==> src/rtl/cpu_types_pkg.sv <==
// Shared core types: machine word, fetch FSM states and PC helpers.
package cpu_types_pkg;

  localparam int WORD_W = 32;

  typedef logic [WORD_W-1:0] word_t;

  typedef enum logic [1:0] {
    FETCH  = 2'd0,
    HOLD   = 2'd1,
    HALTED = 2'd2
  } fetch_state_t;

  localparam word_t PC_STEP       = 32'h0000_0004;
  localparam word_t PC_ALIGN_MASK = 32'hFFFF_FFFC;

  // Sequential successor of a PC; wraps naturally at 32 bits.
  function automatic word_t pc_plus4(input word_t pc);
    return pc + PC_STEP;
  endfunction

  // Forces word alignment of an instruction address.
  function automatic word_t pc_align(input word_t addr);
    return addr & PC_ALIGN_MASK;
  endfunction

endpackage

==> src/rtl/pc_reg.sv <==
// Program counter register: reset value, absolute load, or +4 increment.
// Every value written is word aligned so PC[1:0] stays 00.
module pc_reg
  import cpu_types_pkg::*;
(
  input  logic  clk,
  input  logic  rst,
  input  word_t reset_value,
  input  logic  load,
  input  word_t load_addr,
  input  logic  inc,
  output word_t pc,
  output word_t pc_next_seq
);

  assign pc_next_seq = pc_plus4(pc);

  // PC update: reset beats load, load beats increment, otherwise hold.
  always_ff @(posedge clk) begin
    if (rst) begin
      pc <= pc_align(reset_value);
    end else if (load) begin
      pc <= pc_align(load_addr);
    end else if (inc) begin
      pc <= pc_next_seq;
    end else begin
      pc <= pc;
    end
  end

endmodule

==> src/rtl/fetch_unit.sv <==
// Instruction-fetch stage: owns the PC, reads the instruction memory and
// feeds the IF/ID register, absorbing misses, stalls, redirects and halt.
module fetch_unit
  import cpu_types_pkg::*;
#(
  parameter word_t PCRESET = 32'h0000_0000
) (
  input  logic  CLK,
  input  logic  RST,
  input  logic  ihit,
  input  word_t iload,
  input  logic  stall,
  input  logic  redirect,
  input  word_t redirect_addr,
  input  logic  halt,
  output logic  iREN,
  output word_t iaddr,
  output word_t ifinstr,
  output word_t ifiaddr,
  output word_t ifJALjump_addr,
  output logic  ifW,
  output logic  ifRST
);

  fetch_state_t state;
  fetch_state_t next_state;
  word_t        buffer;
  word_t        pc;
  word_t        pc_seq;
  logic         pc_load;
  logic         pc_inc;
  logic         buf_load;
  logic         buf_clear;

  pc_reg u_pc_reg (
    .clk         (CLK),
    .rst         (RST),
    .reset_value (PCRESET),
    .load        (pc_load),
    .load_addr   (redirect_addr),
    .inc         (pc_inc),
    .pc          (pc),
    .pc_next_seq (pc_seq)
  );

  // Address outputs always describe the instruction the PC points at;
  // in HOLD the PC has not moved, so it still names the buffered word.
  assign iaddr          = pc;
  assign ifiaddr        = pc;
  assign ifJALjump_addr = pc_seq;

  // Next-state and IF/ID control: RST > halt > redirect > stall > ihit.
  always_comb begin
    next_state = state;
    iREN       = 1'b0;
    ifinstr    = iload;
    ifW        = 1'b0;
    ifRST      = 1'b0;
    pc_load    = 1'b0;
    pc_inc     = 1'b0;
    buf_load   = 1'b0;
    buf_clear  = 1'b0;
    if (RST) begin
      next_state = FETCH;
    end else begin
      case (state)
        FETCH: begin
          iREN = 1'b1;
          if (halt) begin
            next_state = HALTED;
            ifRST      = 1'b1;
          end else if (redirect) begin
            pc_load   = 1'b1;
            buf_clear = 1'b1;
            ifRST     = 1'b1;
          end else if (stall) begin
            // A hit under stall is parked so memory is not asked twice.
            if (ihit) begin
              buf_load   = 1'b1;
              next_state = HOLD;
            end else begin
              next_state = FETCH;
            end
          end else if (ihit) begin
            ifW    = 1'b1;
            pc_inc = 1'b1;
          end else begin
            // Miss with a free pipeline: push a bubble downstream.
            ifRST = 1'b1;
          end
        end
        HOLD: begin
          ifinstr = buffer;
          if (halt) begin
            next_state = HALTED;
            ifRST      = 1'b1;
          end else if (redirect) begin
            pc_load    = 1'b1;
            buf_clear  = 1'b1;
            ifRST      = 1'b1;
            next_state = FETCH;
          end else if (!stall) begin
            ifW        = 1'b1;
            pc_inc     = 1'b1;
            next_state = FETCH;
          end else begin
            next_state = HOLD;
          end
        end
        HALTED: begin
          next_state = HALTED;
        end
        default: begin
          next_state = FETCH;
        end
      endcase
    end
  end

  // FSM state register.
  always_ff @(posedge CLK) begin
    if (RST) begin
      state <= FETCH;
    end else begin
      state <= next_state;
    end
  end

  // Holding buffer for an instruction that arrived while IF/ID was stalled.
  always_ff @(posedge CLK) begin
    if (RST) begin
      buffer <= 32'h0000_0000;
    end else if (buf_clear) begin
      buffer <= 32'h0000_0000;
    end else if (buf_load) begin
      buffer <= iload;
    end else begin
      buffer <= buffer;
    end
  end

endmodule

==> config.mk <==
export PLATFORM = asap7
export DESIGN_NAME = fetch_unit
export DESIGN_NICKNAME = d
export VERILOG_FILES = /design/src/rtl/cpu_types_pkg.sv /design/src/rtl/pc_reg.sv /design/src/rtl/fetch_unit.sv
export SDC_FILE = /design/constraint.sdc
export NUM_CORES = 1
export LEC_CHECK = 0
export BUFFER_PORTS_ARGS = -buffer_cell BUFx2_ASAP7_75t_R
export CORE_ASPECT_RATIO = 1.1
export CORE_MARGIN = 1.2
export CORE_UTILIZATION = 50
export CORNER = BC
export CTS_CLUSTER_SIZE = 12
export DETAILED_ROUTE_END_ITERATION = 10
export PLACE_DENSITY = 0.83
export SLEW_MARGIN = 20
export SYNTH_ARGS = -nofsm -noshare
export SYNTH_HDL_FRONTEND = slang
export SYNTH_SLANG_ARGS = --single-unit
==> constraint.sdc <==
# times in ps, capacitances in fF
create_clock -name CLK -period 361 [get_ports CLK]
set_input_delay 36.1 -clock CLK [delete_from_list [all_inputs] [get_ports CLK]]
set_output_delay 36.1 -clock CLK [all_outputs]
set_load 2 [all_outputs]
==> asap7_excerpts/config.mk <==
# Excerpt of asap7/config.mk
# The design's config.mk overrides what is set with ?=.
export DONT_USE_CELLS          = *x1p*_ASAP7* *xp*_ASAP7*
export DONT_USE_CELLS          += SDF* ICG*
export IO_PLACER_H             ?= M4
export IO_PLACER_V             ?= M5
export MIN_ROUTING_LAYER       ?= M2
export MIN_CLK_ROUTING_LAYER   ?= M4
export MAX_ROUTING_LAYER       ?= M7
==> asap7_excerpts/tech.lef <==
# Excerpt of asap7/lef/asap7_tech_1x_201209.lef
LAYER M2
  TYPE ROUTING ;
  DIRECTION HORIZONTAL ;
  WIDTH 0.018 ;
  PITCH 0.045 0.036 ;
END M2
LAYER M3
  TYPE ROUTING ;
  DIRECTION VERTICAL ;
  PITCH 0.036 ;
  WIDTH 0.018 ;
END M3
LAYER M4
  TYPE ROUTING ;
  DIRECTION HORIZONTAL ;
  PITCH 0.048 ;
  WIDTH 0.024 ;
END M4
LAYER M5
  TYPE ROUTING ;
  DIRECTION VERTICAL ;
  PITCH 0.048 ;
  WIDTH 0.024 ;
END M5
LAYER M6
  TYPE ROUTING ;
  DIRECTION HORIZONTAL ;
  PITCH 0.064 ;
  WIDTH 0.032 ;
END M6
LAYER M7
  TYPE ROUTING ;
  DIRECTION VERTICAL ;
  PITCH 0.064 ;
  WIDTH 0.032 ;
  TYPE ROUTING ;
  DIRECTION VERTICAL ;
END M7
# Excerpt of asap7/lef/asap7sc7p5t_28_R_1x_220121a.lef
SITE asap7sc7p5t
  CLASS CORE ;
  SIZE 0.054 BY 0.270 ;
END asap7sc7p5t
==> asap7_excerpts/setRC.tcl <==
# Excerpt of asap7/setRC.tcl
# Resistance in kohm and capacitance in fF, per um of wire. Final timing uses extracted values instead.
set_layer_rc -layer M2 -resistance 4.62311E-02 -capacitance 1.84542E-01
set_layer_rc -layer M3 -resistance 3.63251E-02 -capacitance 1.53955E-01
set_layer_rc -layer M4 -resistance 2.03083E-02 -capacitance 1.89434E-01
set_layer_rc -layer M5 -resistance 1.93005E-02 -capacitance 1.71593E-01
set_layer_rc -layer M6 -resistance 1.18619E-02 -capacitance 1.76146E-01
set_layer_rc -layer M7 -resistance 1.25311E-02 -capacitance 1.47030E-01
set_wire_rc -signal -resistance 3.23151E-02 -capacitance 1.73323E-01
set_wire_rc -clock -resistance 5.13971E-02 -capacitance 1.44549E-01
==> asap7_excerpts/cells.lib <==
/* An excerpt, not the whole library; the values are those that the flow read. It holds, for a
   selection of cell families, the type with the most total area after synthesis of the first run.
   It also covers part of the worst setup path after layout of the first run. Delay tables are given
   for some arcs of that path, cut to the rows and columns near its slews and loads. Of an arc's
   conditions, only those that set its delay on the path are kept. Units and nominal conditions, the
   same in each file, are given once. Other cells, attributes and tables are omitted. */
/* asap7/lib/NLDM/asap7sc7p5t_INVBUF_RVT_FF_nldm_220122.lib.gz */
library (asap7sc7p5t_INVBUF_RVT_FF_nldm_211120) {
  delay_model : table_lookup;
  capacitive_load_unit (1,ff);
  leakage_power_unit : "1pW";
  time_unit : "1ps";
  voltage_unit : "1V";
  nom_temperature : 0;
  nom_voltage : 0.77;
  operating_conditions (PVT_0P77V_0C) {
    process : 1;
    temperature : 0;
    voltage : 0.77;
  }
  lu_table_template (delay_template_7x7_x1) {
    variable_1 : input_net_transition;
    variable_2 : total_output_net_capacitance;
  }
  cell (BUFx2_ASAP7_75t_R) {
    area : 0.0729;
    pin (Y) {
      direction : output;
      function : "A";
      timing () {
        related_pin : "A";
        timing_sense : positive_unate;
        timing_type : combinational;
        cell_fall (delay_template_7x7_x1) {
          index_1 ("5, 10, 20, 40");
          index_2 ("1.44, 2.88");
          values ( \
            "13.3951, 15.6055", \
            "15.033, 17.2451", \
            "18.1586, 20.3794", \
            "22.9131, 25.2633" \
          );
        }
      }
    }
    pin (A) {
      direction : input;
      capacitance : 0.577042;
      rise_capacitance : 0.577042;
      fall_capacitance : 0.576706;
    }
  }
}
/* asap7/lib/NLDM/asap7sc7p5t_OA_RVT_FF_nldm_211120.lib.gz */
library (asap7sc7p5t_OA_RVT_FF_nldm_211120) {
  cell (OA21x2_ASAP7_75t_R) {
    area : 0.10206;
    leakage_power () {
      value : 118.393;
    }
    pin (Y) {
      direction : output;
      function : "(A1 * B) + (A2 * B)";
    }
    pin (A1) {
      direction : input;
      capacitance : 0.618357;
      rise_capacitance : 0.61012;
      fall_capacitance : 0.618357;
    }
    pin (A2) {
      direction : input;
      capacitance : 0.64849;
      rise_capacitance : 0.64849;
      fall_capacitance : 0.648421;
    }
    pin (B) {
      direction : input;
      capacitance : 0.636321;
      rise_capacitance : 0.636321;
      fall_capacitance : 0.629252;
    }
  }
}
/* asap7/lib/NLDM/asap7sc7p5t_SIMPLE_RVT_FF_nldm_211120.lib.gz */
library (asap7sc7p5t_SIMPLE_RVT_FF_nldm_250407) {
  lu_table_template (delay_template_7x7) {
    variable_1 : input_net_transition;
    variable_2 : total_output_net_capacitance;
  }
  cell (NAND2x1_ASAP7_75t_R) {
    area : 0.08748;
    cell_leakage_power : 73.0228;
    leakage_power () {
      value : 73.0228;
    }
    pin (Y) {
      direction : output;
      function : "(!A) + (!B)";
    }
    pin (A) {
      direction : input;
      capacitance : 1.07898;
      rise_capacitance : 1.07898;
      fall_capacitance : 1.04531;
    }
    pin (B) {
      direction : input;
      capacitance : 1.08055;
      rise_capacitance : 1.07894;
      fall_capacitance : 1.08055;
    }
  }
  cell (OR2x2_ASAP7_75t_R) {
    area : 0.08748;
    pin (Y) {
      direction : output;
      function : "(A) + (B)";
      timing () {
        related_pin : "B";
        timing_sense : positive_unate;
        timing_type : combinational;
        cell_fall (delay_template_7x7) {
          index_1 ("5, 10, 20");
          index_2 ("1.44, 2.88");
          values ( \
            "16.225, 18.6723", \
            "17.7157, 20.1673", \
            "20.7449, 23.1828" \
          );
        }
      }
    }
    pin (A) {
      direction : input;
      capacitance : 0.574119;
      rise_capacitance : 0.561511;
      fall_capacitance : 0.574119;
    }
    pin (B) {
      direction : input;
      capacitance : 0.572042;
      rise_capacitance : 0.572042;
      fall_capacitance : 0.571471;
    }
  }
  cell (OR3x2_ASAP7_75t_R) {
    area : 0.10206;
    pin (Y) {
      direction : output;
      function : "(A) + (B) + (C)";
      timing () {
        related_pin : "B";
        timing_sense : positive_unate;
        timing_type : combinational;
        cell_fall (delay_template_7x7) {
          index_1 ("20, 40");
          index_2 ("11.52, 23.04");
          values ( \
            "42.7785, 56.9524", \
            "47.0778, 61.2802" \
          );
        }
      }
      timing () {
        related_pin : "C";
        timing_sense : positive_unate;
        timing_type : combinational;
        cell_fall (delay_template_7x7) {
          index_1 ("40, 80");
          index_2 ("2.88, 5.76");
          values ( \
            "32.9546, 37.7433", \
            "37.6557, 42.5685" \
          );
        }
      }
    }
    pin (A) {
      direction : input;
      capacitance : 0.654571;
      rise_capacitance : 0.654571;
      fall_capacitance : 0.653536;
    }
    pin (B) {
      direction : input;
      capacitance : 0.613134;
      rise_capacitance : 0.601292;
      fall_capacitance : 0.613134;
    }
    pin (C) {
      direction : input;
      capacitance : 0.643408;
      rise_capacitance : 0.630368;
      fall_capacitance : 0.643408;
    }
  }
  cell (OR5x1_ASAP7_75t_R) {
    area : 0.11664;
    pin (Y) {
      direction : output;
      function : "(A) + (B) + (C) + (D) + (E)";
      timing () {
        related_pin : "A";
        timing_sense : positive_unate;
        timing_type : combinational;
        cell_fall (delay_template_7x7) {
          index_1 ("20, 40");
          index_2 ("2.88, 5.76, 11.52");
          values ( \
            "36.6507, 45.1517, 59.8698", \
            "41.723, 50.2192, 64.9971" \
          );
        }
      }
    }
    pin (A) {
      direction : input;
      capacitance : 0.56734;
      rise_capacitance : 0.56734;
      fall_capacitance : 0.565436;
    }
    pin (B) {
      direction : input;
      capacitance : 0.522478;
      rise_capacitance : 0.511084;
      fall_capacitance : 0.522478;
    }
    pin (C) {
      direction : input;
      capacitance : 0.520474;
      rise_capacitance : 0.508527;
      fall_capacitance : 0.520474;
    }
    pin (D) {
      direction : input;
      capacitance : 0.52088;
      rise_capacitance : 0.508005;
      fall_capacitance : 0.52088;
    }
    pin (E) {
      direction : input;
      capacitance : 0.561649;
      rise_capacitance : 0.547954;
      fall_capacitance : 0.561649;
    }
  }
  cell (XNOR2x1_ASAP7_75t_R) {
    area : 0.17496;
    pin (Y) {
      direction : output;
      function : "(A * B) + (!A * !B)";
      timing () {
        related_pin : "B";
        timing_sense : positive_unate;
        timing_type : combinational;
        when : "A";
        cell_fall (delay_template_7x7) {
          index_1 ("5, 10, 20");
          index_2 ("0.72, 1.44");
          values ( \
            "12.7984, 14.541", \
            "14.4769, 16.2106", \
            "17.4439, 19.1772" \
          );
        }
      }
    }
    pin (A) {
      direction : input;
      capacitance : 1.68122;
      rise_capacitance : 1.63658;
      fall_capacitance : 1.68122;
    }
    pin (B) {
      direction : input;
      capacitance : 1.69924;
      rise_capacitance : 1.68495;
      fall_capacitance : 1.69924;
    }
  }
}
/* asap7/lib/NLDM/asap7sc7p5t_SEQ_RVT_FF_nldm_220123.lib */
library (asap7sc7p5t_SEQ_RVT_FF_nldm_220123) {
  lu_table_template (delay_template_7x7) {
    variable_1 : input_net_transition;
    variable_2 : total_output_net_capacitance;
  }
  cell (DFFHQNx1_ASAP7_75t_R) {
    area : 0.2916;
    leakage_power () {
      value : 150.698;
    }
    pin (QN) {
      direction : output;
      function : "IQN";
      timing () {
        related_pin : "CLK";
        timing_sense : non_unate;
        timing_type : rising_edge;
        cell_fall (delay_template_7x7) {
          index_1 ("10, 20");
          index_2 ("2.88, 5.76, 11.52");
          values ( \
            "43.095, 51.954, 66.7169", \
            "45.8049, 54.6668, 69.46" \
          );
        }
      }
    }
    pin (CLK) {
      direction : input;
      capacitance : 0.52201;
      rise_capacitance : 0.517449;
      fall_capacitance : 0.52201;
    }
    pin (D) {
      direction : input;
      capacitance : 0.62135;
      rise_capacitance : 0.62135;
      fall_capacitance : 0.619256;
    }
    ff (IQN,IQNN) {
      clocked_on : "CLK";
      next_state : "!D";
    }
  }
}
# Cells and area after synthesis of the first run, for the excerpt's cell types
[synth_cells_by_type]
columns = ["lib_cell", "count", "area_um2"]
rows = [
  ["DFFHQNx1", 64, 18.662],
  ["NAND2x1", 69, 6.036],
  ["OA21x2", 59, 6.022],
  ["BUFx2", 64, 4.666],
  ["OR2x2", 10, 0.875],
  ["OR5x1", 7, 0.816],
  ["OR3x2", 3, 0.306],
  ["XNOR2x1", 1, 0.175],
  ["types not in the excerpt (23)", 218, 21.841],
  ["all cells", 495, 59.399],
]

# Slew, load and delay along the final worst setup path of the first run
# Extracted parasitics: loads include the wires, and delays are computed at the effective capacitance, not at the whole load.
[layout_launch]
path_type = "register -> output"
launch_clk_at_ps = 46.2
[layout_path_arcs]
columns = ["lib_cell", "pins", "edges", "input_wire_delay_ps", "input_slew_ps", "fanout", "load_cap_fF", "cell_delay_ps"]
rows = [
  ["DFFHQNx1", "CLK -> QN", "rise -> fall", 0.0, 16.5, 7, 5.76, 53.3],
  ["OR5x1", "A -> Y", "fall -> fall", 0.8, 39.4, 4, 3.98, 44.6],
  ["OR3x2", "B -> Y", "fall -> fall", 0.5, 29.6, 13, 12.36, 43.9],
  ["OR3x2", "C -> Y", "fall -> fall", 1.9, 41.2, 5, 3.93, 34.7],
  ["OR2x2", "B -> Y", "fall -> fall", 0.3, 17.5, 2, 2.40, 21.6],
  ["XNOR2x1", "B -> Y", "fall -> fall", 0.1, 11.0, 2, 1.38, 16.3],
  ["BUFx2", "A -> Y", "fall -> fall", 0.1, 12.8, 1, 2.53, 17.4],
]
[layout_capture]
t_arrival_ps = 282.0
t_required_ps = 324.9
setup_slack_ps = 42.9

==> results of run 1 <==
## metrics by stage
| stage | utilization | total power (uW) | std cells | hold slack (ps) | worst slack (ps) |
|---|---|---|---|---|---|
| 6_report | 0.647 | 682 | 728 | 3.27 | 42.9 |
| 5_1_grt | 0.647 | 699 | 728 | 0.584 | 32.8 |
| 4_1_cts | 0.647 | 685 | 728 | 2.31 | 43.7 |
| 3_5_place_dp | 0.626 | 427 | 711 | 49.0 | 96.4 |
| 3_3_place_gp | 0.626 | 425 | 711 | 48.9 | 99.3 |
| 2_1_floorplan | - | 381 | 500 | 30.8 | 126 |
## critical path: stages, from the launching register on
cell and delay [ps]:
DFFHQNx1 53, OR5x1 45, OR3x2 44, OR3x2 35
OR2x2 22, XNOR2x1 16, BUFx2 17
## cell type report
type / instances / area [um^2]
multi-input combinational: 322 / 33.9
tap: 82 / 2.39
fill: 604 / 40.3
tie: 6 / 0.262
clock inverter: 2 / 0.146
clock buffer: 14 / 2.17
inverter: 41 / 1.81
timing repair buffer: 197 / 14.5
sequential: 64 / 18.7
## cells by family after synthesis
kind of cell | after synthesis | synth area share
other | 1 | 0.000736
buffers and inverters | 108 | 0.115
flip-flops | 64 | 0.314
AO/OA/AOI/OAI | 148 | 0.275
AND/OR/NAND/NOR | 150 | 0.230
XOR/XNOR | 24 | 0.0650
## worst min path at each step
stage	end	slack, ps	startpoint	cells past startpoint
after floorplan	u_pc_reg.pc[9]	31	RST	1
after global placement	u_pc_reg.pc[9]	49	RST	2
after detailed placement	u_pc_reg.pc[9]	49	RST	2
after CTS	state[0]	2	stall	2
after global routing	state[0]	0.6	stall	2
final	state[0]	3	stall	2
## report_power, final
| group | internal, uW | total [uW] | switching (uW) |
|---|---|---|---|
| clock | 161 | 265 | 104 |
| combinational | 70.0 | 129 | 58.9 |
| sequential | 278 | 289 | 10.2 |
| total | 509 | 682 | 173 |
## cell usage in the layout, fill, tap and decap left out, types with 3 or more instances in the layout
cell type  count
BUFx2        193
NAND2x1       69
DFFHQNx1      64
OA21x2        59
INVx1         40
OA211x2       38
XNOR2x2       22
AND2x2        22
AO21x1        16
OR3x1         14
AO22x1        14
OR2x2         10
BUFx4          9
NOR2x1         7
OR4x1          7
AOI21x1        7
AO32x1         7
OR5x1          6
AND3x1         6
TIELOx1        6
OR3x2          3
OAI21x1        3
BUFx12         3
## routing by layer
layer,wire length [um],vias to the layer above,track usage
M7,0,-,0
M6,0,0,0
M2,530,2622,0.215
M1,-,1947,-
M4,224,108,0.0566
M3,664,416,0.186
M5,101,0,0.0421
## repair_timing
item	in CTS	in global routing
hold buffers	1	0
setup buffers	0	0
hold endpoints to repair	1	0
==> impl_metrics.csv, run 1 <==
group,metric,value,unit
floorplanning,coreArea,114,um^2
sta,slew_viol_final,0,
floorplanning,die_h,13.8,um
placement,dp_hpwl,1150,um
cts,numCtsBuffers,9,
worst_setup_path,required,325,ps
run_status,status,"completed",
synthesis,ys_warn_count,1,
sta,grt_setup_unrepaired,"no",
worst_setup_path,regToRegSetupSlack,108,ps
floorplanning,core.rowCount,41,
floorplanning,num_io_pins,201,
synthesis,ys_seq_area_frac,0.314,
synthesis,yosysMostFrequentCell,"NAND2x1",
synthesis,netlist.top_cell.by_area,"DFFHQNx1",
finish,num_antenna_cells,0,
synthesis,ys_ff_latch,64,
cts,cts.sinks,64,
pwr,powerDensity,9240,mW/mm^2
synthesis,synthTopCellsByArea,"DFFHQNx1, NAND2x1, OA21x2, BUFx2, OA211x2",
drt,num_vias,5093,
cts,insertion_delay,47,ps
synthesis,syn_area,59.4,um^2
worst_setup_path,reg2reg_depth,6,
drt,drcViolationCount,0,
cts,cts.repair.resized,0,
worst_setup_path,critPathLaunchType,"flip-flop",
min_path,holdCritPathClass,"in2reg",
floorplanning,dieArea,177,um^2
grt,grt-ovfl-total,0,
run,maxCapViolCount,0,
drt,drtIter0Drc,132,
placement,dpl_cell_area,71.5,um^2
placement,gp_congestion,0.544,
sta,finalSetupViolations,0,
grt,grt_use_total,0.101,
synthesis,synthCells,495,
synthesis,async_flop_share,0,
synthesis,synth_top_cells_by_count,"NAND2x1, BUFx2, DFFHQNx1",
floorplanning,start_util,0.520,
pwr,power.leakage,0.0496,uW
synthesis,yosysUniqueCellTypes,31,
worst_setup_path,crit_start,"u_pc_reg.pc[2]",
sta,hold_viol_final,0,
placement,io_buffers,192,
worst_setup_path,reg2reg_from,"u_pc_reg.pc[2]",
drt,ant_nets,0,
drt,first_pass_iters,4,
sta,slew_headroom,0.616,
sta,finalCritPeriodShare,0.881,
worst_setup_path,crit_type,"reg2out",
finish,stdcell_area,73.8,um^2
sta,fin_crit,318,ps
synthesis,synthFlopType,"DFFHQNx1",
finish,syn_to_final_growth,24.3,%
cts,path_clk_slew,17,ps
synthesis,yosysTopAreaCellShare,0.314,
cts,clockBufferDepth,2,
pwr,ir_drop,3.95,mV
drt,drt-total-wl,1520,um
cts,cts_tree,"done",
drt,drt-wirelength-per-cell,2.09,um
worst_setup_path,rr_endpoint,"u_pc_reg.pc[21]",
grt,grt_pass1_vias,4833,
finish,nNetsFinal,711,
worst_setup_path,end_kind,"primary output",
drt,via_per_inst,7.00,
worst_setup_path,cp_max_fo,13,
cts,cts_root_buf,"BUFx4",
floorplanning,die_w,12.8,um
finish,largest_register_ffs,32,
sta,setup_tns,0,ps
grt,grt_max_degree,45,
worst_setup_path,crit_arrival,282,ps
finish,drive_gt1_frac,0.579,
grt,grt_pass1_wl,2360,um
sta,clock_skew,3.21,ps
cts,htreeDepth,3,
sta,tightest_slew,123,ps
worst_setup_path,setup.worst_path.end,"ifJALjump_addr[16]",
synthesis,synth.avg_cell_area,0.120,um^2
sta,clock.fmax,3.14,GHz
Power figures use the tool's default switching activity.
==> inputs of run 2 (changes only) <==
--- a/config.mk
+++ b/config.mk
@@ -7,13 +7,14 @@
 export LEC_CHECK = 0
 export BUFFER_PORTS_ARGS = -buffer_cell BUFx2_ASAP7_75t_R
 export CORE_ASPECT_RATIO = 1.1
-export CORE_MARGIN = 1.2
 export CORE_UTILIZATION = 50
 export CORNER = BC
 export CTS_CLUSTER_SIZE = 12
 export DETAILED_ROUTE_END_ITERATION = 10
-export PLACE_DENSITY = 0.83
+export PLACE_DENSITY = 0.81
 export SLEW_MARGIN = 20
 export SYNTH_ARGS = -nofsm -noshare
 export SYNTH_HDL_FRONTEND = slang
+export SYNTH_HIERARCHICAL = 1
+export SYNTH_MINIMUM_KEEP_SIZE = 0
 export SYNTH_SLANG_ARGS = --single-unit
==> run 2 against run 1 <==
Total power grew 8.5%. Setup slack lost 0.83 ps. Combinational power grew 85%. Sequential cell count is the same. Clock skew shrank 0.12 ps. Area after synthesis grew 11%. Final area grew 7.1%. First-iteration DRC count grew 30%. Largest cell class unchanged.
==> impl_metrics.csv, run 2 <==
group,metric,value,unit
worst_setup_path,crit_type,"reg2out",
floorplanning,die_w,12.9,um
drt,drcViolationCount,0,
pwr,p_sw,241,uW
synthesis,ys_ff_latch,64,
sta,setup_tns,0,ps
sta,slew_viol_final,0,
floorplanning,die_h,14.0,um
finish,stdcell_area,79.1,um^2
synthesis,synth_top_cells_by_count,"INVx1, BUFx2, DFFHQNx1",
sta,finalSetupViolations,0,
min_path,holdCritPathClass,"in2reg",
worst_setup_path,regToRegSetupSlack,82,ps
cts,clockBufferDepth,2,
sta,hold_slack,3.09,ps
synthesis,ys_seq_area_frac,0.284,
drt,drtIter0Drc,171,
drt,drt-wirelength-per-cell,2.04,um
pwr,powerDensity,9360,mW/mm^2
finish,nNetsFinal,764,
floorplanning,start_util,0.508,
synthesis,synth.avg_cell_area,0.123,um^2
cts,cts.repair.resized,0,
sta,finalCritPeriodShare,0.883,
grt,grt_pass1_vias,5347,
pwr,intPower,499,uW
floorplanning,num_io_pins,201,
finish,syn_to_final_growth,20.2,%
placement,dp_hpwl,1160,um
grt,grt-ovfl-total,0,
grt,grt_max_degree,68,
run,maxCapViolCount,0,
min_path,hp-start,"stall",
placement,io_buffers,192,
synthesis,async_flop_share,0,
synthesis,yosysTopAreaCellShare,0.284,
cts,numCtsBuffers,9,
grt,grt_use_total,0.106,
finish,multi_input_area,36.9,um^2
synthesis,syn_area,65.8,um^2
worst_setup_path,crit_arrival,283,ps
grt,grt_pass1_wl,2540,um
pwr,seqPwrFrac,0.413,
worst_setup_path,critPathLaunchType,"flip-flop",
synthesis,netlist.top_cell.by_area,"DFFHQNx1",
cts,insertion_delay,46,ps
finish,drive_gt1_frac,0.385,
worst_setup_path,end_kind,"primary output",
synthesis,synthCells,537,
worst_setup_path,reg2reg_from,"state[1]",
placement,dpl_cell_area,77.4,um^2
pwr,power_frac_clock,0.265,
sta,tightest_slew,154,ps
pwr,swShare,0.326,
sta,fin_crit,319,ps
drt,drt-total-wl,1610,um
sta,hold_viol_final,0,
floorplanning,coreArea,130,um^2
cts,hold_buffers,0,
drt,via_per_inst,7.25,
sta,clock_skew,3.08,ps
sta,clock.fmax,3.14,GHz
finish,final_cell_mix,"BUFx2, INVx1, DFFHQNx1",
finish,seqCellArea,18.7,um^2
cts,cts.sinks,64,
synthesis,synthTopCellsByArea,"DFFHQNx1, AOI221x1, AND3x1, BUFx2, OR4x1",
floorplanning,dieArea,182,um^2
cts,postCtsSetupBuffers,0,
floorplanning,core.rowCount,44,
pwr,total_power,740,uW
sta,slew_headroom,0.518,
worst_setup_path,cp_max_fo,9,
worst_setup_path,required,325,ps
cts,path_clk_slew,16,ps
pwr,comb_power_share,0.323,
cts,htreeDepth,3,
synthesis,synthFlopType,"DFFHQNx1",
placement,gp_congestion,0.551,
finish,largest_register_ffs,32,
cts,cts_root_buf,"BUFx4",
sta,grt_setup_unrepaired,"no",
finish,utilization,0.610,
synthesis,yosysUniqueCellTypes,30,
finish,num_antenna_cells,0,
finish,fillers,663,
drt,first_pass_iters,4,
synthesis,yosysMostFrequentCell,"INVx1",
drt,ant_nets,0,
cts,cts_tree,"done",
drt,num_vias,5705,
pwr,ir_drop,4.56,mV
run_status,status,"completed",
worst_setup_path,crit_start,"u_pc_reg/pc[2]",
pwr,power.leakage,0.0419,uW
finish,mostFrequentLayoutCell,"BUFx2",
synthesis,ys_warn_count,33,
-- run 2: stage by stage --
step / cells / setup slack (ps)
floorplan: 569 / 110
global placement: 771 / 87.5
detailed placement: 771 / 81.3
CTS: 787 / 40.7
global route: 787 / 31.8
finish: 787 / 42.1
-- run 2: final timing paths --
| path | end | cells past startpoint |
|---|---|---|
| setup reg to reg | u_pc_reg/pc[28] | 6 |
| hold / removal | state[0] | 2 |
| hold reg to reg | buffer[27] | 1 |
| setup / recovery | ifJALjump_addr[21] | 5 |
-- run 2: logic make-up after synthesis --
logic type             count (synthesis)  synth area share
AND/OR/NAND/NOR                      153             0.216
XOR/XNOR                              22            0.0541
other                                  2           0.00133
buffers and inverters                158             0.155
AO/OA/AOI/OAI                        138             0.290
flip-flops                            64             0.284
-- run 2: power by group through the flow --
stage / combinational, uW / sequential, uW / clock (uW)
after detailed placement: 239 / 314 / 0
final: 239 / 305 / 196
after CTS: 240 / 305 / 196
after global placement: 237 / 314 / 0
after floorplan: 176 / 311 / 0
after global routing: 249 / 307 / 205
-- run 2: final cells by class --
| cell class | instances | share of cell area |
|---|---|---|
| multi-input combinational | 313 | 0.466 |
| sequential | 64 | 0.236 |
| timing repair buffer | 199 | 0.185 |
| inverter | 73 | 0.0411 |
| tap | 88 | 0.0325 |
| clock buffer | 14 | 0.0188 |
| tie | 34 | 0.0188 |
| clock inverter | 2 | 0.00184 |
-- run 2: critical path: stages, from the launching register on --
cell,delay [ps]
DFFHQNx1,53
OR5x1,51
OR4x1,53
OR5x1,42
XNOR2x1,19
BUFx2,17
-- run 2: per-layer routing --
metal / vias to the layer above / GRT usage / wire length [um]
M1: 2179 / - / -
M2: 3007 / 0.224 / 564
M3: 427 / 0.207 / 757
M4: 92 / 0.0508 / 217
M5: 0 / 0.0381 / 68
M6: 0 / 0 / 0
M7: - / 0 / 0
